This run uses the IHP SG13G2 PDK with a modified .lib file. The gates' delay, capacitance and power values were changed, so the results differ from those of the original IHP SG13G2. The other PDK files (.lef, .gds, wire RC) are unchanged.

**src/rtl/res_ttl_pulse_counter.sv**
```systemverilog
// res_ttl_pulse_counter: windowed multi-channel TTL edge counter with parallel snapshot
module res_ttl_pulse_counter #(
  parameter int N_CH = 4,
  parameter int CNT_W = 8,
  parameter int WIN_DIV = 1,
  parameter int SYNC_STAGES = 2
) (
  input  logic                   clk_100Mz,
  input  logic                   sbros,
  input  logic                   clk_1Mz,
  input  logic [N_CH-1:0]        res_ttl_in,
  input  logic [2*N_CH-1:0]      edge_mode,
  output logic [N_CH*CNT_W-1:0]  cnt_form_res_ttl,
  output logic                   cnt_valid,
  output logic [N_CH-1:0]        ovf
);
  localparam int WW = WIN_DIV > 1 ? $clog2(WIN_DIV) : 1;
  logic [SYNC_STAGES-1:0][N_CH:0] sync_q, sync_d;
  logic [N_CH:0] hist_q, hist_d, rise, fall;
  logic armed_q, armed_d, valid_q, valid_d, gate, close;
  logic [WW-1:0] win_cnt_q, win_cnt_d;
  logic [N_CH-1:0][CNT_W-1:0] acc_q, acc_d, nxt, cnt_q, cnt_d;
  logic [N_CH-1:0] ovf_acc_q, ovf_acc_d, ovf_n, ovf_q, ovf_d, inc;
  always_comb begin
    sync_d = {sync_q[SYNC_STAGES-2:0], clk_1Mz, res_ttl_in};
    hist_d = sync_q[SYNC_STAGES-1];
    rise = hist_d & ~hist_q;
    fall = ~hist_d & hist_q;
    gate = rise[N_CH];
    close = armed_q && gate && win_cnt_q == WW'(WIN_DIV - 1);
    armed_d = armed_q | gate;
    win_cnt_d = (!armed_q || close) ? '0 : gate ? win_cnt_q + WW'(1) : win_cnt_q;
    valid_d = close;
    nxt = acc_q;
    ovf_n = ovf_acc_q;
    inc = '0;
    for (int i = 0; i < N_CH; i++) begin
      inc[i] = armed_q & ((edge_mode[2*i] & rise[i]) | (edge_mode[2*i+1] & fall[i]));
      nxt[i] = acc_q[i] + CNT_W'(inc[i] & ~(&acc_q[i]));
      ovf_n[i] = ovf_acc_q[i] | (inc[i] & (&acc_q[i]));
    end
    acc_d = (!armed_q || close) ? '0 : nxt;
    ovf_acc_d = (!armed_q || close) ? '0 : ovf_n;
    cnt_d = close ? nxt : cnt_q;
    ovf_d = close ? ovf_n : ovf_q;
  end
  always_ff @(posedge clk_100Mz) begin
    if (sbros) begin
      sync_q <= '0;
      hist_q <= '0;
      armed_q <= 1'b0;
      valid_q <= 1'b0;
      win_cnt_q <= '0;
      acc_q <= '0;
      ovf_acc_q <= '0;
      cnt_q <= '0;
      ovf_q <= '0;
    end else begin
      sync_q <= sync_d;
      hist_q <= hist_d;
      armed_q <= armed_d;
      valid_q <= valid_d;
      win_cnt_q <= win_cnt_d;
      acc_q <= acc_d;
      ovf_acc_q <= ovf_acc_d;
      cnt_q <= cnt_d;
      ovf_q <= ovf_d;
    end
  end
  assign cnt_form_res_ttl = cnt_q;
  assign cnt_valid = valid_q;
  assign ovf = ovf_q;
endmodule

```
**config.mk**
```make
export PLATFORM = ihp-sg13g2
export DESIGN_NAME = res_ttl_pulse_counter
export DESIGN_NICKNAME = d
export VERILOG_FILES = /design/src/rtl/res_ttl_pulse_counter.sv
export SDC_FILE = /design/constraint.sdc
export NUM_CORES = 1
export LEC_CHECK = 0
export ABC_AREA = 1
export ABC_CLOCK_PERIOD_IN_PS = 2580
export BUFFER_PORTS_ARGS = -buffer_cell sg13g2_buf_4
export CORE_ASPECT_RATIO = 1.2
export CORE_MARGIN = 20
export CORE_UTILIZATION = 60
export CTS_BUF_LIST = sg13g2_buf_8
export DETAILED_ROUTE_END_ITERATION = 10
export LIB_FILES = /design/modified/sg13g2_stdcell_typ_1p20V_25C.lib
export PLACE_DENSITY = 0.85
export SYNTH_ARGS = -nofsm -noshare
export SYNTH_HDL_FRONTEND = slang
export SYNTH_SLANG_ARGS = --single-unit
```
**constraint.sdc**
```tcl
create_clock -name clk_100Mz -period 2.58 [get_ports clk_100Mz]
set_input_delay 0.129 -clock clk_100Mz [delete_from_list [all_inputs] [get_ports clk_100Mz]]
set_output_delay 0.129 -clock clk_100Mz [all_outputs]
set_load 0.05 [all_outputs]
```
**ihp-sg13g2_excerpts/config.mk**
```make
# Some lines of ihp-sg13g2/config.mk
# The design's config.mk overrides what is set with ?=.
export DONT_USE_CELLS += \
sg13g2_lgcp_1 \
sg13g2_sighold \
sg13g2_slgcp_1 \
sg13g2_dfrbp_2
export CORE_MARGIN ?= 17.5
export PLACE_DENSITY ?= 0.65
export MIN_ROUTING_LAYER    ?= Metal2
export MAX_ROUTING_LAYER    ?= Metal5
```
**ihp-sg13g2_excerpts/tech.lef**
```lef
# Some lines of ihp-sg13g2/lef/sg13g2_tech.lef
LAYER Metal1
  TYPE ROUTING ;
  DIRECTION HORIZONTAL ;
  PITCH 0.42 ;
  WIDTH 0.16 ;
END Metal1
LAYER Metal2
  TYPE ROUTING ;
  DIRECTION VERTICAL ;
  PITCH 0.48 ;
  WIDTH 0.20 ;
END Metal2
LAYER Metal3
  TYPE ROUTING ;
  DIRECTION HORIZONTAL ;
  PITCH 0.42 ;
  WIDTH 0.20 ;
END Metal3
LAYER Metal4
  TYPE ROUTING ;
  DIRECTION VERTICAL ;
  PITCH 0.48 ;
  WIDTH 0.20 ;
END Metal4
LAYER Metal5
  TYPE ROUTING ;
  DIRECTION HORIZONTAL ;
  PITCH 0.42 ;
  WIDTH 0.20 ;
END Metal5
# Some lines of ihp-sg13g2/lef/sg13g2_stdcell.lef
SITE CoreSite
  CLASS CORE ;
  SIZE 0.48 BY 3.78 ;
END CoreSite
```
**ihp-sg13g2_excerpts/setRC.tcl**
```tcl
# Some lines of ihp-sg13g2/setRC.tcl
# kohm/um and pF/um, for estimates until the routed wires are extracted.
set_layer_rc -layer Metal2 -resistance 2.53519E-03 -capacitance 1.69121E-04
set_layer_rc -layer Metal3 -resistance 1.54329E-03 -capacitance 1.82832E-04
set_layer_rc -layer Metal4 -resistance 6.31424E-04 -capacitance 1.66454E-04
set_layer_rc -layer Metal5 -resistance 6.84051E-04 -capacitance 8.57431E-05
set_wire_rc -signal -resistance 2.07259E-03 -capacitance 1.73072E-04
set_wire_rc -clock -resistance 2.48603E-03 -capacitance 1.44812E-04
```
**ihp-sg13g2_excerpts/modified/cells.lib**
```liberty
/* Modified .lib (not the original IHP SG13G2 values) */
/* An excerpt, not the whole library; the values are the modified ones that the flow read. Cells:
   for some kinds of gate, the type with the most total area after synthesis of run 1. It also
   covers part of the worst setup path after synthesis of run 1. Some of that path's arcs have their
   delay table, with only the index points near the path's slews and loads. Where several tables fit
   an arc's edges, the slowest sets its delay; tables that set no delay on this path are left out.
   Further tables are examples, with their first few index points only. Other cells, attributes and
   tables are omitted. */
/* /design/modified/sg13g2_stdcell_typ_1p20V_25C.lib (modified) */
library (sg13g2_stdcell_typ_1p20V_25C) {
  delay_model : table_lookup;
  capacitive_load_unit (1,pf);
  leakage_power_unit : "1pW";
  time_unit : "1ns";
  voltage_unit : "1V";
  nom_voltage : 1.2;
  power_lut_template (POWER_7x7ds1) {
    variable_1 : input_transition_time;
    variable_2 : total_output_net_capacitance;
  }
  lu_table_template (TIMING_DELAY_7x7ds1) {
    variable_1 : input_net_transition;
    variable_2 : total_output_net_capacitance;
  }
  power_lut_template (passive_POWER_7x1ds1) {
    variable_1 : input_transition_time;
  }
  cell (sg13g2_a21oi_1) {
    area : 9.072;
    cell_leakage_power : 174.005;
    pin (Y) {
      direction : "output";
      function : "!((A1*A2)+B1)";
      timing () {
        related_pin : "A1";
        timing_sense : negative_unate;
        timing_type : combinational;
        cell_fall (TIMING_DELAY_7x7ds1) {
          index_1 ("0.0966, 0.174");
          index_2 ("0.001, 0.0234");
          values ( \
            "0.0700053, 0.179813", \
            "0.0886036, 0.217501" \
          );
        }
      }
      internal_power () {
        related_pin : "B1";
        rise_power (POWER_7x7ds1) {
          index_1 ("0.0186, 0.0966");
          index_2 ("0.001, 0.0234, 0.039");
          values ( \
            "0.00189611, 0.00227442, 0.00223953", \
            "0.00184585, 0.00206401, 0.00210462" \
          );
        }
      }
    }
    pin (A1) {
      direction : "input";
      capacitance : 0.0030742;
    }
    pin (A2) {
      direction : "input";
      capacitance : 0.00311048;
    }
    pin (B1) {
      direction : "input";
      capacitance : 0.00293586;
    }
  }
  cell (sg13g2_a21oi_2) {
    area : 14.5152;
    pin (Y) {
      direction : "output";
      function : "!((A1*A2)+B1)";
      timing () {
        related_pin : "A1";
        timing_sense : negative_unate;
        timing_type : combinational;
        cell_rise (TIMING_DELAY_7x7ds1) {
          index_1 ("0.0966, 0.174");
          index_2 ("0.001, 0.0468, 0.078");
          values ( \
            "0.0686439, 0.215111, 0.307872", \
            "0.0818444, 0.242781, 0.336709" \
          );
        }
      }
    }
    pin (A1) {
      direction : "input";
      capacitance : 0.0059293;
    }
    pin (A2) {
      direction : "input";
      capacitance : 0.00620189;
    }
    pin (B1) {
      direction : "input";
      capacitance : 0.00575291;
    }
  }
  cell (sg13g2_and2_1) {
    area : 9.072;
    cell_leakage_power : 280.724;
    pin (X) {
      direction : "output";
      function : "(A*B)";
      timing () {
        related_pin : "A";
        timing_sense : positive_unate;
        timing_type : combinational;
        cell_rise (TIMING_DELAY_7x7ds1) {
          index_1 ("0.0186, 0.0966");
          index_2 ("0.001, 0.0234, 0.039");
          values ( \
            "0.0914905, 0.186413, 0.246723", \
            "0.135912, 0.232178, 0.292383" \
          );
        }
      }
    }
    pin (A) {
      direction : "input";
      capacitance : 0.00239001;
    }
    pin (B) {
      direction : "input";
      capacitance : 0.00238395;
    }
  }
  cell (sg13g2_buf_1) {
    area : 7.2576;
    cell_leakage_power : 212.912;
    pin (X) {
      direction : "output";
      function : "A";
      timing () {
        related_pin : "A";
        timing_sense : positive_unate;
        timing_type : combinational;
        cell_rise (TIMING_DELAY_7x7ds1) {
          index_1 ("0.0186, 0.0966, 0.174");
          index_2 ("0.001, 0.0234, 0.039");
          values ( \
            "0.0511919, 0.118774, 0.163658", \
            "0.0854635, 0.153705, 0.198661", \
            "0.106902, 0.175902, 0.220773" \
          );
        }
      }
    }
    pin (A) {
      direction : "input";
      capacitance : 0.00258026;
    }
  }
  cell (sg13g2_dfrbpq_1) {
    area : 48.9888;
    cell_leakage_power : 924.034;
    pin (Q) {
      direction : "output";
      function : "IQ";
      timing () {
        related_pin : "CLK";
        timing_sense : non_unate;
        timing_type : rising_edge;
        cell_rise (TIMING_DELAY_7x7ds1) {
          index_1 ("0.0186, 0.0966");
          index_2 ("0.001, 0.0234, 0.039");
          values ( \
            "0.154749, 0.21934, 0.262223", \
            "0.191944, 0.257105, 0.300103" \
          );
        }
      }
    }
    pin (CLK) {
      direction : "input";
      capacitance : 0.00285277;
      internal_power () {
        rise_power (passive_POWER_7x1ds1) {
          index_1 ("0.0186, 0.0966, 0.174");
          values ( \
            "0.0124829, 0.0120464, 0.0120762" \
          );
        }
      }
    }
    pin (D) {
      direction : "input";
      capacitance : 0.00146221;
    }
    pin (RESET_B) {
      direction : "input";
      capacitance : 0.00523926;
    }
    ff (IQ,IQN) {
      clear : "RESET_B'";
      clocked_on : "CLK";
      next_state : "D";
    }
  }
  cell (sg13g2_inv_1) {
    area : 5.4432;
    cell_leakage_power : 178.299;
    pin (Y) {
      direction : "output";
      function : "!(A)";
      timing () {
        related_pin : "A";
        timing_sense : negative_unate;
        timing_type : combinational;
        cell_rise (TIMING_DELAY_7x7ds1) {
          index_1 ("0.0186, 0.0966, 0.174");
          index_2 ("0.001, 0.0234");
          values ( \
            "0.0265285, 0.109517", \
            "0.0513851, 0.164319", \
            "0.0638025, 0.207729" \
          );
        }
      }
    }
    pin (A) {
      direction : "input";
      capacitance : 0.00352696;
    }
  }
  cell (sg13g2_nand3_1) {
    area : 9.072;
    cell_leakage_power : 195.294;
    pin (Y) {
      direction : "output";
      function : "!(A*B*C)";
    }
    pin (A) {
      direction : "input";
      capacitance : 0.00296616;
    }
    pin (B) {
      direction : "input";
      capacitance : 0.00309977;
    }
    pin (C) {
      direction : "input";
      capacitance : 0.00306855;
    }
  }
  cell (sg13g2_nand3b_1) {
    area : 12.7008;
    pin (Y) {
      direction : "output";
      function : "!(!A_N*B*C)";
      timing () {
        related_pin : "B";
        timing_sense : negative_unate;
        timing_type : combinational;
        cell_fall (TIMING_DELAY_7x7ds1) {
          index_1 ("0.0186, 0.0966, 0.174");
          index_2 ("0.001, 0.0234");
          values ( \
            "0.0798487, 0.273236", \
            "0.11506, 0.320833", \
            "0.139183, 0.364997" \
          );
        }
      }
    }
    pin (A_N) {
      direction : "input";
      capacitance : 0.00228924;
    }
    pin (B) {
      direction : "input";
      capacitance : 0.00306228;
    }
    pin (C) {
      direction : "input";
      capacitance : 0.00307954;
    }
  }
  cell (sg13g2_nor2_1) {
    area : 7.2576;
    cell_leakage_power : 184.09;
    pin (Y) {
      direction : "output";
      function : "!(A+B)";
      internal_power () {
        related_pin : "B";
        rise_power (POWER_7x7ds1) {
          index_1 ("0.0186, 0.0966");
          index_2 ("0.001, 0.0234, 0.039");
          values ( \
            "0.0021685, 0.0025741, 0.00257653", \
            "0.00208752, 0.0023282, 0.00236268" \
          );
        }
      }
    }
    pin (A) {
      direction : "input";
      capacitance : 0.0031319;
    }
    pin (B) {
      direction : "input";
      capacitance : 0.00300663;
    }
  }
  cell (sg13g2_nor2_2) {
    area : 10.8864;
    pin (Y) {
      direction : "output";
      function : "!(A+B)";
      timing () {
        related_pin : "B";
        timing_sense : negative_unate;
        timing_type : combinational;
        cell_rise (TIMING_DELAY_7x7ds1) {
          index_1 ("0.0186, 0.0966");
          index_2 ("0.001, 0.0234");
          values ( \
            "0.0444171, 0.142024", \
            "0.0737664, 0.190536" \
          );
        }
      }
    }
    pin (A) {
      direction : "input";
      capacitance : 0.00597742;
    }
    pin (B) {
      direction : "input";
      capacitance : 0.00577245;
    }
  }
  cell (sg13g2_o21ai_1) {
    area : 9.072;
    cell_leakage_power : 302.67;
    pin (Y) {
      direction : "output";
      function : "!((A1+A2)*B1)";
      timing () {
        related_pin : "A1";
        timing_sense : negative_unate;
        timing_type : combinational;
        cell_rise (TIMING_DELAY_7x7ds1) {
          index_1 ("0.0186, 0.0966");
          index_2 ("0.001, 0.0234");
          values ( \
            "0.0701836, 0.234808", \
            "0.100116, 0.268834" \
          );
        }
      }
    }
    pin (A1) {
      direction : "input";
      capacitance : 0.00300068;
    }
    pin (A2) {
      direction : "input";
      capacitance : 0.00297313;
    }
    pin (B1) {
      direction : "input";
      capacitance : 0.00285657;
    }
  }
  cell (sg13g2_or2_1) {
    area : 9.072;
    cell_leakage_power : 276.897;
    pin (X) {
      direction : "output";
      function : "(A+B)";
      timing () {
        related_pin : "A";
        timing_sense : positive_unate;
        timing_type : combinational;
        cell_rise (TIMING_DELAY_7x7ds1) {
          index_1 ("0.0186, 0.0966");
          index_2 ("0.001, 0.0234, 0.039");
          values ( \
            "0.057494, 0.124788, 0.169089", \
            "0.095401, 0.163229, 0.207584" \
          );
        }
      }
    }
    pin (A) {
      direction : "input";
      capacitance : 0.00283906;
    }
    pin (B) {
      direction : "input";
      capacitance : 0.00264169;
    }
  }
  cell (sg13g2_tiehi) {
    area : 7.2576;
    cell_leakage_power : 77.8086;
    pin (L_HI) {
      direction : "output";
      function : "1";
    }
  }
  cell (sg13g2_xnor2_1) {
    area : 14.5152;
    cell_leakage_power : 403.168;
    pin (Y) {
      direction : "output";
      function : "!(A^B)";
      timing () {
        related_pin : "B";
        timing_sense : positive_unate;
        timing_type : combinational;
        when : "A";
        cell_rise (TIMING_DELAY_7x7ds1) {
          index_1 ("0.0186, 0.0966, 0.174");
          index_2 ("0.001, 0.0234");
          values ( \
            "0.0959814, 0.190203", \
            "0.141467, 0.237813", \
            "0.171567, 0.269175" \
          );
        }
      }
    }
    pin (A) {
      direction : "input";
      capacitance : 0.00635262;
    }
    pin (B) {
      direction : "input";
      capacitance : 0.00574979;
    }
  }
}
```
(results with the modified .lib)
## Word-level counts from Yosys, hierarchy flattened

Index checks and enable logic that the tools add are counted.

| operators by class | value |
|---|---|
| add/sub/neg operators | 5 |
| bitwise gates (word level) | 38 |
| reduce and logical (&&, ||, !) cells | 9 |

Operators by type and width:

| cell | number |
|---|---|
| $add 8x8->8 | 4 |
| $and 1x8->8 | 4 |
| $not 1->8 | 4 |
| $reduce_and 8->1 | 4 |
| $and 1x1->1 | 16 |
| $or 1x1->1 | 9 |
| $and 5x5->5 | 1 |
| $not 5->5 | 1 |
| $and 4x4->4 | 1 |
| $not 4->4 | 1 |
| $logic_and 1x1->1 | 2 |
| $reduce_or 2->1 | 1 |
| $add 1x1->1 const B | 1 |
| $logic_not 1->1 | 1 |
| $logic_or 1x1->1 | 1 |
| $not 1->1 | 1 |

| word-level totals | value |
|---|---|
| bits in registers | 90 |
| input bits | 15 |
| output and inout bits | 37 |
| word-level logic and storage cells | 68 |

## Longest topological paths before layout

Gate-level depths: netlist of run 1.

| logic depth | value |
|---|---|
| word-level depth | 7 |
| depth in mapped cells | 10 |
| mapped depth without buffers | 9 |

## Worst setup path before layout of run 1

Ideal clock, no wire load.

| path | value |
|---|---|
| kind | reg2reg |
| start | reg sync_q (netlist bit hist_d[2]) |
| end | reg cnt_q (netlist bit cnt_form_res_ttl[21]) |
| setup time | 128 ps |
| arrival time | 1,397 ps |
| data required time | 2,452 ps |
| setup slack | 1,055 ps |
| cell stages (with the launch flop) | 9 |
| buffers on the path | 0 |
| clock period less this slack | 1,525 ps |
| path through | dfrbpq_1 > nand3b_1 > a21oi_2 > nand2_2 > nor2_2 > nand3_1 > nor2_1 > xnor2_1 > a21oi_1 |

| on the way | value |
|---|---|
| cells in the longest elaborated chain, start to end | 7 |
| elaborated cells between the ends (all ways) | 9 |
| classes of those cells | add/sub: 1; bitwise: 8 |

RTL lines:

| element | RTL line | source |
|---|---|---|
| start: declaration | 18 | `logic [SYNC_STAGES-1:0][N_CH:0] sync_q, sync_d;` |
| start signal: assignment | 59 | `sync_q <= sync_d;` |
| $not 4->4 | 28 | `fall = ~hist_d & hist_q;` |
| $and 4x4->4 | 28 |  |
| $and 1x1->1 | 38 | `inc[i] = armed_q & ((edge_mode[2*i] & rise[i]) \| (edge_mode[2*i+1] & fall[i]));` |
| $or 1x1->1 (*) | 38 |  |
| $and 1x1->1 (*) | 38 |  |
| $and 1x8->8 (*) | 39 | `nxt[i] = acc_q[i] + CNT_W'(inc[i] & ~(&acc_q[i]));` |
| $add 8x8->8 (*) | 39 |  |
| end signal: assignment | 66 | `cnt_q <= cnt_d;` |
| end: declaration | 22 | `logic [N_CH-1:0][CNT_W-1:0] acc_q, acc_d, nxt, cnt_q, cnt_d;` |

Mark *: on every way between the ends. The rest lies on a longest branch, timed or not.
A chain may end at the register's enable or synchronous reset.

## Worst setup path after layout of run 1

| path | value |
|---|---|
| start | reg sync_q (netlist bit hist_d[4]) |
| end | reg acc_q[17] (netlist name) |

| on the way | value |
|---|---|
| cells in the longest elaborated chain, start to end | 5 |

RTL lines:

| element | RTL line | source |
|---|---|---|
| $and 5x5->5 | 27 | `rise = hist_d & ~hist_q;` |
| $logic_and 1x1->1 (2 in series) | 30 | `close = armed_q && gate && win_cnt_q == WW'(WIN_DIV - 1);` |
| $logic_or 1x1->1 | 42 | `acc_d = (!armed_q \|\| close) ? '0 : nxt;` |
| $reduce_or 2->1 (no source line) | - |  |
| end signal: assignment | 54 | `acc_q <= '0;` |
| end signal: assignment | 64 | `acc_q <= acc_d;` |
| end: declaration | 22 |  |

Every way passes these cells.

## Use of the excerpt's cells after synthesis of run 1

Instances and area:

| cell type | number | total area (sq um) |
|---|---|---|
| dfrbpq_1 | 90 | 4,409.0 |
| a21oi_1 | 52 | 471.7 |
| nor2_1 | 55 | 399.2 |
| o21ai_1 | 41 | 372.0 |
| xnor2_1 | 19 | 275.8 |
| inv_1 | 28 | 152.4 |
| nand3_1 | 15 | 136.1 |
| buf_1 | 17 | 123.4 |
| nand3b_1 | 3 | 38.1 |
| a21oi_2 | 2 | 29.0 |
| nor2_2 | 2 | 21.8 |
| and2_1 | 2 | 18.1 |
| or2_1 | 1 | 9.1 |
| tiehi | 1 | 7.3 |
| types not in the excerpt (10) | 43 | 375.6 |
| total | 371 | 6,838.5 |

## Worst setup path after synthesis of run 1, arc by arc

Ideal clock, no wire load.

| launch | value |
|---|---|
| kind | reg2reg |
| launch clock arrival | 0.0000 ns |

Arcs:

| cell type | arc | edges | input slew (ns) | fanout | output load (pF) | arc delay (ns) | arrival at the output (ns) |
|---|---|---|---|---|---|---|---|
| dfrbpq_1 | CLK->Q | rise->rise | 0.0000 | 2 | 0.0172 | 0.1926 | 0.1926 |
| nand3b_1 | B->Y | rise->fall | 0.0786 | 1 | 0.0060 | 0.1521 | 0.3447 |
| a21oi_2 | A1->Y | fall->rise | 0.1158 | 3 | 0.0124 | 0.1094 | 0.4540 |
| nand2_2 | B->Y | rise->fall | 0.0905 | 3 | 0.0141 | 0.1243 | 0.5783 |
| nor2_2 | B->Y | fall->rise | 0.0894 | 3 | 0.0118 | 0.1266 | 0.7049 |
| nand3_1 | A->Y | rise->fall | 0.1099 | 4 | 0.0173 | 0.2582 | 0.9631 |
| nor2_1 | B->Y | fall->rise | 0.2422 | 1 | 0.0058 | 0.1677 | 1.1308 |
| xnor2_1 | B->Y | rise->rise | 0.1453 | 2 | 0.0061 | 0.1826 | 1.3135 |
| a21oi_1 | A1->Y | rise->fall | 0.1402 | 1 | 0.0015 | 0.0830 | 1.3965 |

| end of the path | value |
|---|---|
| arrival time | 1.3965 ns |
| data required time | 2.4518 ns |
| setup slack | 1.0553 ns |

(results with the modified .lib)
==> metrics.cfg, run 1 <==
[outcome]
status=finished with violations
failed_checks=max-fanout violations

[die]
nWellTaps=0
num_io_pins=52
die_y_um=157
core-area_mm2=0.0110
initial_core_util_pct=62.2
fp.dieW_um=137
rows=30
die_area_mm2=0.0216

[route]
drc=0
wl_um=10700
viasPerCell=5.06
antenna_left=0
drtPass1Iterations=5
wl_metal4_um=310
route.metal3.wl_um=4080
drtIter0Drc=99
wl_metal2_um=6330
via_count=2730
wl_per_cell_um=19.8

[synth]
ys_ff_latch=90
synth_xor_area_share_pct=4.25
synthSimpleGateAreaFrac_pct=14.2
synth-compound-area-share_pct=12.8
synth_ff_type=dfrbpq_1
avgSynthCellArea_um2=18.4
synthMuxAreaShare_pct=0
synth_comb_area_leader=simple AND/OR/NAND/NOR gates
netlist_instances=371
syn_area_mm2=0.00684
synth_seq_area_share_pct=64.5
yosysWarnings=1
yosysUniqueCellTypes=24

[power]
switching_share_pct=13.3
ir_drop_mv=3.76
powerDensity_mw_per_mm2=348
seqPwrFrac_pct=71.3
clock_power_share_pct=26.1
p_leak_uw=0.326
switchingPower_uw=402
share_comb_of_total_power_pct=2.5
p_int_uw=2630

[clock_tree]
cts_tree=built
clkTransAtPathRegs_ps=30
ctsLongestPathBuffers=2
cts_resized=0
clkSinkCount=90
cts_post_setup_buffers_inserted=0
cts_buffers=17
cts_root_buf=buf_8
clk_latency_ps=250
hold_buffers=0
h-tree-depth=4

[timing]
relSlewSlack_pct=85.3
setup_viol=0
skew_ps=6.78
rsz0062_at_grt=false
period_share_pct=72.0
finalHoldViolations=0
max_freq_mhz=538
fin_setup_tns_ps=0
holdWs_ps=60.6
fanout_violations=1
max_slew.worst_pin.slew_ps=368
period_needed_ps=1860
report.final.slew_viol_count=0

[worst_setup_path]
crit_buf_inv=5
endpoint_kind=flip-flop
crit_family=simple AND/OR/NAND/NOR gates
critical_path_class=flip-flop to flip-flop
critPathMaxFanout=8
slowest_delay_ps=320
crit_required_ps=2690
start_kind=flip-flop
cp_slowest_cell=nor2_1
cp.arrival_ps=1970
cp_cell_sequence=inv_1, nor2_1, inv_1, nor2_1, inv_1, nand3_1, buf_1, buf_1, nor2_1

[final_layout]
seq_area_mm2=0.00441
multi_input_area_mm2=0.00214
area_growth_syn_to_layout_pct=27.2
fillCellCount=429
drive_gt1_share_pct=13.9
fin_area_mm2=0.00870
fin_nets=551
num_antenna_cells=0

[global_routing]
grt_max_degree=17
grt_antenna_before_repair=0
grt_pass1_vias=2836
grt-ovfl-total=0
grt_usage_pct=7.43
grt_pass1_wl_um=17800

[run]
maxCapViolCount=0

[placement]
portBuffers=51
placed_cell_area_mm2=0.00827
hpwl_um=8680
routabilityCongestion=0.518

[worst_hold_path]
hold_class=primary input to flip-flop

cell type report:
type	instances	area share [%]
multi-input cells	234	24.5
clock buffers	17	4.61
flip-flops and latches	90	50.7
repair buffers	74	10.4
tie cells	90	7.51
inverters	29	1.88
clock inverters	6	0.375
per-layer routing:
layer	part of all wire (%)	up-vias	global-route usage (%)
Metal1	-	1538	-
Metal3	38	43	10.0
Metal4	2.9	0	0.201
Metal2	59	1149	21.2
Metal5	0	-	0
sequential cells by signal, indices dropped and copies added, names as in the netlist:
signal / count
acc_q: 32
cnt_form_res_ttl: 32
hist_d: 5
hist_q: 5
sync_d: 5
ovf: 4
ovf_acc_q: 4
armed_q: 1
cnt_valid: 1
win_cnt_q: 1
metrics by stage:
| stage | std cells | power [uW] | utilization (%) | worst slack [ps] |
|---|---|---|---|---|
| finish | 540 | 3030 | 79.1 | 721 |
| global placement | 517 | 2250 | 75.2 | 828 |
| detailed placement | 517 | 2260 | 75.2 | 733 |
| global route | 540 | 3110 | 79.1 | 526 |
| floorplan | 460 | 2230 | - | 1060 |
| CTS | 540 | 3050 | 79.1 | 716 |
worst reg2reg max path, stage by stage, from the launching register on:
cell and delay [ps]:
dfrbpq_1 170, inv_1 50, nor2_1 120, inv_1 90
nor2_1 320, inv_1 160, nand3_1 220, buf_1 230
buf_1 230, nor2_1 130
layout by cell type (no fill, tap or decap), drive strengths merged, types with 13 or more instances in the layout:
cell type and n:
dfrbpq 90, o21ai 41, nor2 57, nor2b 13, nand2 19, tiehi 90, buf 91, inv 35
nand3 15, a21oi 54, xnor2 19
power groups by stage:
stage                     combinational [uW]  sequential, uW  clock, uW
after detailed placement                74.0            2180          0
after global placement                  72.8            2180          0
final                                   76.5            2160        792
after global routing                    85.6            2160        860
after CTS                               74.4            2160        813
after floorplan                         35.1            2190          0
worst paths after layout:
path	to	cells past startpoint	slack [ps]	start
setup / recovery	acc_q[17]$_SDFF_PP0_	9	720	hist_d[4]$_SDFF_PP0_
hold / removal	hist_d[4]$_SDFF_PP0_	2	60	sbros
setup reg to reg	acc_q[17]$_SDFF_PP0_	9	720	hist_d[4]$_SDFF_PP0_
hold reg to reg	hist_d[1]$_SDFF_PP0_	1	280	sync_d[6]$_SDFF_PP0_
cell usage after synthesis, drive strengths merged (2+ instances only):
library cell / number / area, um^2
dfrbpq: 90 / 4410
nor2: 57 / 421
a21oi: 54 / 501
o21ai: 41 / 372
inv: 29 / 163
nand2: 19 / 142
xnor2: 19 / 276
buf: 17 / 123
nand3: 15 / 136
nor2b: 13 / 122
nand2b: 3 / 27.2
nand3b: 3 / 38.1
nor3: 3 / 27.2
and2: 2 / 18.1
nand4: 2 / 21.8
kinds of logic after synthesis:
group	Yosys count
simple gates	119
xor+xnor	20
buf+inv	46
flops	90
compound gates	95
other cells	1
No activity file was read; power rests on OpenSTA's default activity.
==> inputs of run 2 (changes only) <==
Settings changed: ABC_CLOCK_PERIOD_IN_PS 2580 to 1840, CORE_UTILIZATION 60 to 58, PLACE_DENSITY 0.85 to 0.82.
Clock period 2.58 ns to 1.84 ns, I/O delays scaled along.
(results with the modified .lib)
==> run 2 against run 1 <==
The flow still finishes with violations (max-fanout violations). Sequential share of layout area fell by 0.47 points. Sequential power grew 40%. Flip-flop and latch count unchanged. Clock power rose by 41%.
==> metrics.cfg, run 2 (synthesis results as in run 1) <==
[route]
drtIter0Drc=124
viasPerCell=5.34
antenna_left=0
drtPass1Iterations=4
wl_um=11400
wl_metal4_um=382
top_layer=Metal4
route.metal3.wl_um=4420
drc=0
via_count=2928
wl_per_cell_um=20.9
wl_metal2_um=6630

[clock_tree]
cts_tree=built
ctsLongestPathBuffers=2
hold_buffers=0
clk_latency_ps=240
cts_buffers=17
clkTransAtPathRegs_ps=30
clkSinkCount=90
h-tree-depth=4
cts_root_buf=buf_8

[worst_setup_path]
cp.arrival_ps=1800
path_common_cell=nand3_1
critical_path_class=flip-flop to flip-flop
critPathMaxFanout=4
crit_required_ps=1960
slowest_delay_ps=250
r2r_cells=10
cp_cell_sequence=inv_1, nand3_1, a21oi_2, nand3_1, buf_2, nor2b_2, nand3_1, nor2_1, a21oi_1, nor2_1
cp_slowest_cell=nand3_1
endpoint_kind=flip-flop
start_kind=flip-flop

[timing]
max_slew.worst_pin.slew_ps=311
fin_setup_tns_ps=0
report.final.slew_viol_count=0
fin_ws_ps=157
holdWs_ps=15.6
max_freq_mhz=594
period_needed_ps=1680
relSlewSlack_pct=87.6
finalHoldViolations=0
period_share_pct=91.5
skew_ps=5.01
setup_viol=0
fanout_violations=1

[final_layout]
num_antenna_cells=0
multi_input_area_mm2=0.00215
final_cells=548
fin_nets=559
area_growth_syn_to_layout_pct=28.4
seq_area_mm2=0.00441
fillCellCount=463
mostFrequentLayoutCells=90 x dfrbpq_1, 90 x tiehi, 53 x nor2_1
drive_gt1_share_pct=15.1

[die]
core-area_mm2=0.0112
die_y_um=159
num_io_pins=52
initial_core_util_pct=61.0
die_area_mm2=0.0221
nWellTaps=0
fp.dieW_um=139
rows=30

[placement]
placed_cells=519
hpwl_um=9060
routabilityCongestion=0.502
preCtsSetupSlack_ps=63.9
portBuffers=51

[global_routing]
grt_max_degree=17
grt_pass1_wl_um=18300
grt_usage_pct=7.28
grt_antenna_before_repair=0
grt-ovfl-total=0
grt_pass1_vias=2887

[worst_hold_path]
hold_class=primary input to flip-flop
whs_path_depth=2

[outcome]
failed_checks=max-fanout violations
status=finished with violations

[run]
maxCapViolCount=0

[power]
total_power_uw=4260
ir_drop_mv=5.89
powerDensity_mw_per_mm2=485
p_leak_uw=0.330

[run 2: report_power, final]
group | total [uW] | internal, uW | switching, uW
sequential | 3030 | 3020 | 7.45
combinational | 109 | 35.4 | 73.2
clock | 1120 | 626 | 495
total | 4260 | 3680 | 576
[run 2: worst paths after layout]
check	endpoint	slack (ps)	start
worst min-delay path	sync_d[8]$_SDFF_PP0_	20	sbros
worst max-delay path	acc_q[15]$_SDFF_PP0_	160	hist_d[1]$_SDFF_PP0_
worst max register to register	acc_q[15]$_SDFF_PP0_	160	hist_d[1]$_SDFF_PP0_
worst min register to register	hist_d[0]$_SDFF_PP0_	280	sync_d[5]$_SDFF_PP0_
[run 2: what timing repair did]
action	CTS	global route
endpoints found under the setup margin	0	32
resized for setup	0	3
setup buffers	0	6
[run 2: stage by stage]
| step | area (um^2) | util, % |
|---|---|---|
| after detailed placement | 8290 | 73.9 |
| after global routing | 8780 | 78.3 |
| final | 8780 | 78.3 |
| after global placement | 8290 | 73.9 |
| after CTS | 8720 | 77.8 |
| after floorplan | 7480 | - |
[run 2: metal layers]
| metal | track usage, % | vias to the layer above |
|---|---|---|
| Metal5 | 0 | - |
| Metal4 | 0.0621 | 0 |
| Metal3 | 10.2 | 73 |
| Metal2 | 20.0 | 1304 |
| Metal1 | - | 1551 |
[run 2: worst max-delay path, delay by kind of cell, from the launching register on]
kind,cells,cell delay (ps)
AND/OR/NAND/NOR,6,920
buffers and inverters,2,190
AO/OA/AOI/OAI,2,270
flip-flops,1,180
[run 2: cell type report]
class | instances | area share [%]
Clock buffer | 17 | 4.57
Clock inverter | 6 | 0.372
Inverter | 29 | 1.86
Multi-Input combinational cell | 234 | 24.5
Sequential cell | 90 | 50.2
Tie cell | 90 | 7.44
Timing Repair Buffer | 82 | 11.1
==> inputs of run 3 (changes only) <==
Settings changed: HOLD_SLACK_MARGIN set to 0.02.
(results with the modified .lib)
==> run 3 against run 2 <==
The flow still finishes with violations (max-fanout violations). Register-to-register slack barely moved. Clock-buffer cell count unchanged. Utilization up 0.87 points. Flip-flop and latch count unchanged. Cell area grew 1.1%. Worst hold slack better by 270 ps. Combinational power grew 7%. Global-route usage hardly changed. Critical path type unchanged.
==> metrics.cfg, run 3 (synthesis results as in run 1) <==
[outcome]
status=finished with violations
failed_checks=max-fanout violations

[timing]
report.final.slew_viol_count=0
period_needed_ps=1680
fin_setup_tns_ps=0
max_freq_mhz=594
finalHoldViolations=0
max_slew.worst_pin.slew_ps=311
holdWs_ps=284
relSlewSlack_pct=87.6
skew_ps=5.22
setup_viol=0
fanout_violations=1
period_share_pct=91.5

[route]
drc=0
wl_metal4_um=401
antenna_left=0
route.metal3.wl_um=4470
drtPass1Iterations=4
wl_um=11500
viasPerCell=5.33
drtIter0Drc=134
wl_per_cell_um=20.8
wl_metal2_um=6640
via_count=2955

[clock_tree]
cts_tree=built
ctsLongestPathBuffers=2
h-tree-depth=4
cts_buffers=17
clkSinkCount=90
cts_root_buf=buf_8
clkTransAtPathRegs_ps=30
clk_latency_ps=240

[worst_setup_path]
crit_family=simple AND/OR/NAND/NOR gates
path_common_cell=nand3_1
critical_path_class=flip-flop to flip-flop
cp.arrival_ps=1800
start_kind=flip-flop
cp_slowest_cell=nand3_1
endpoint_kind=flip-flop
crit_required_ps=1960
crit_buf_inv=2
slowest_delay_ps=250
cp_cell_sequence=inv_1, nand3_1, a21oi_2, nand3_1, buf_2, nor2b_2, nand3_1, nor2_1, a21oi_1, nor2_1
critPathMaxFanout=4
ff2ff_setup_slack_ps=160

[die]
num_io_pins=52
nWellTaps=0
initial_core_util_pct=61.0
die_y_um=159
rows=30
die_area_mm2=0.0221
core-area_mm2=0.0112
fp.dieW_um=139

[global_routing]
grt_usage_pct=7.31
grt_pass1_wl_um=18400
grt_pass1_vias=2912
grt_max_degree=17
grt-ovfl-total=0
grt_antenna_before_repair=0

[placement]
routabilityCongestion=0.502
hpwl_um=9060
placed_cells=519
portBuffers=51

[final_layout]
fin_nets=565
drive_gt1_share_pct=15.0
mostFrequentLayoutCells=90 x dfrbpq_1, 90 x tiehi, 53 x nor2_1
final_core_utilization_pct=79.2
final_cells=554
num_antenna_cells=0
area_growth_syn_to_layout_pct=29.9

[power]
total_power_uw=4270
ir_drop_mv=5.89
powerDensity_mw_per_mm2=480
p_leak_uw=0.328

[run]
maxCapViolCount=0

[worst_hold_path]
hold_class=flip-flop to flip-flop

-- run 3: changes by cell type in the layout (fill, tap and decap cells not counted) --
| cell | change |
|---|---|
| dlygate4sd3_1 | +6 |
-- run 3: cell type report --
class | count | area [um^2]
inverters | 29 | 163
repair buffers | 88 | 1070
flip-flops and latches | 90 | 4410
clock inverters | 6 | 32.7
clock buffers | 17 | 401
fillers | 449 | 2330
tie cells | 90 | 653
multi-input cells | 234 | 2150
-- run 3: worst paths after layout --
path                   startpoint                    to  cells after the start
max          hist_d[1]$_SDFF_PP0_  acc_q[15]$_SDFF_PP0_                     10
min reg2reg  sync_d[5]$_SDFF_PP0_  hist_d[0]$_SDFF_PP0_                      1
min          sync_d[5]$_SDFF_PP0_  hist_d[0]$_SDFF_PP0_                      1
max reg2reg  hist_d[1]$_SDFF_PP0_  acc_q[15]$_SDFF_PP0_                     10
-- run 3: report_power, final --
part / internal (uW) / switching [uW] / total [uW]
Clock: 626 / 495 / 1120
Combinational: 41.6 / 74.8 / 117
Sequential: 3020 / 7.41 / 3030
Total: 3690 / 577 / 4270
-- run 3: stage by stage --
step | worst slack [ps] | instance area [um^2]
6_report | 157 | 8880
5_1_grt | -30.3 | 8880
4_1_cts | 48.6 | 8820
3_5_place_dp | 63.9 | 8290
3_3_place_gp | 222 | 8290
2_1_floorplan | 315 | 7480
-- run 3: metal layers --
metal   vias up  global-route usage, %  share of wire (%)
Metal5        -                      0                  0
Metal1     1563                      -                  -
Metal4        0                 0.0621                3.5
Metal2     1317                   20.1                 58
Metal3       75                   10.3                 39
-- run 3: what timing repair did --
item,4_1_cts,5_1_grt
hold buffers,6,0
setup buffers,0,6
setup endpoints to repair,0,31
gates resized for setup,0,3
hold endpoints to repair,5,0
-- run 3: worst register-to-register path, stage delays in order (launching register included) --
cell      delay (ps)
dfrbpq_1         180
inv_1             60
nand3_1          140
a21oi_2          140
nand3_1          160
buf_2            130
nor2b_2          100
nand3_1          250
nor2_1           170
a21oi_1          130
nor2_1           100
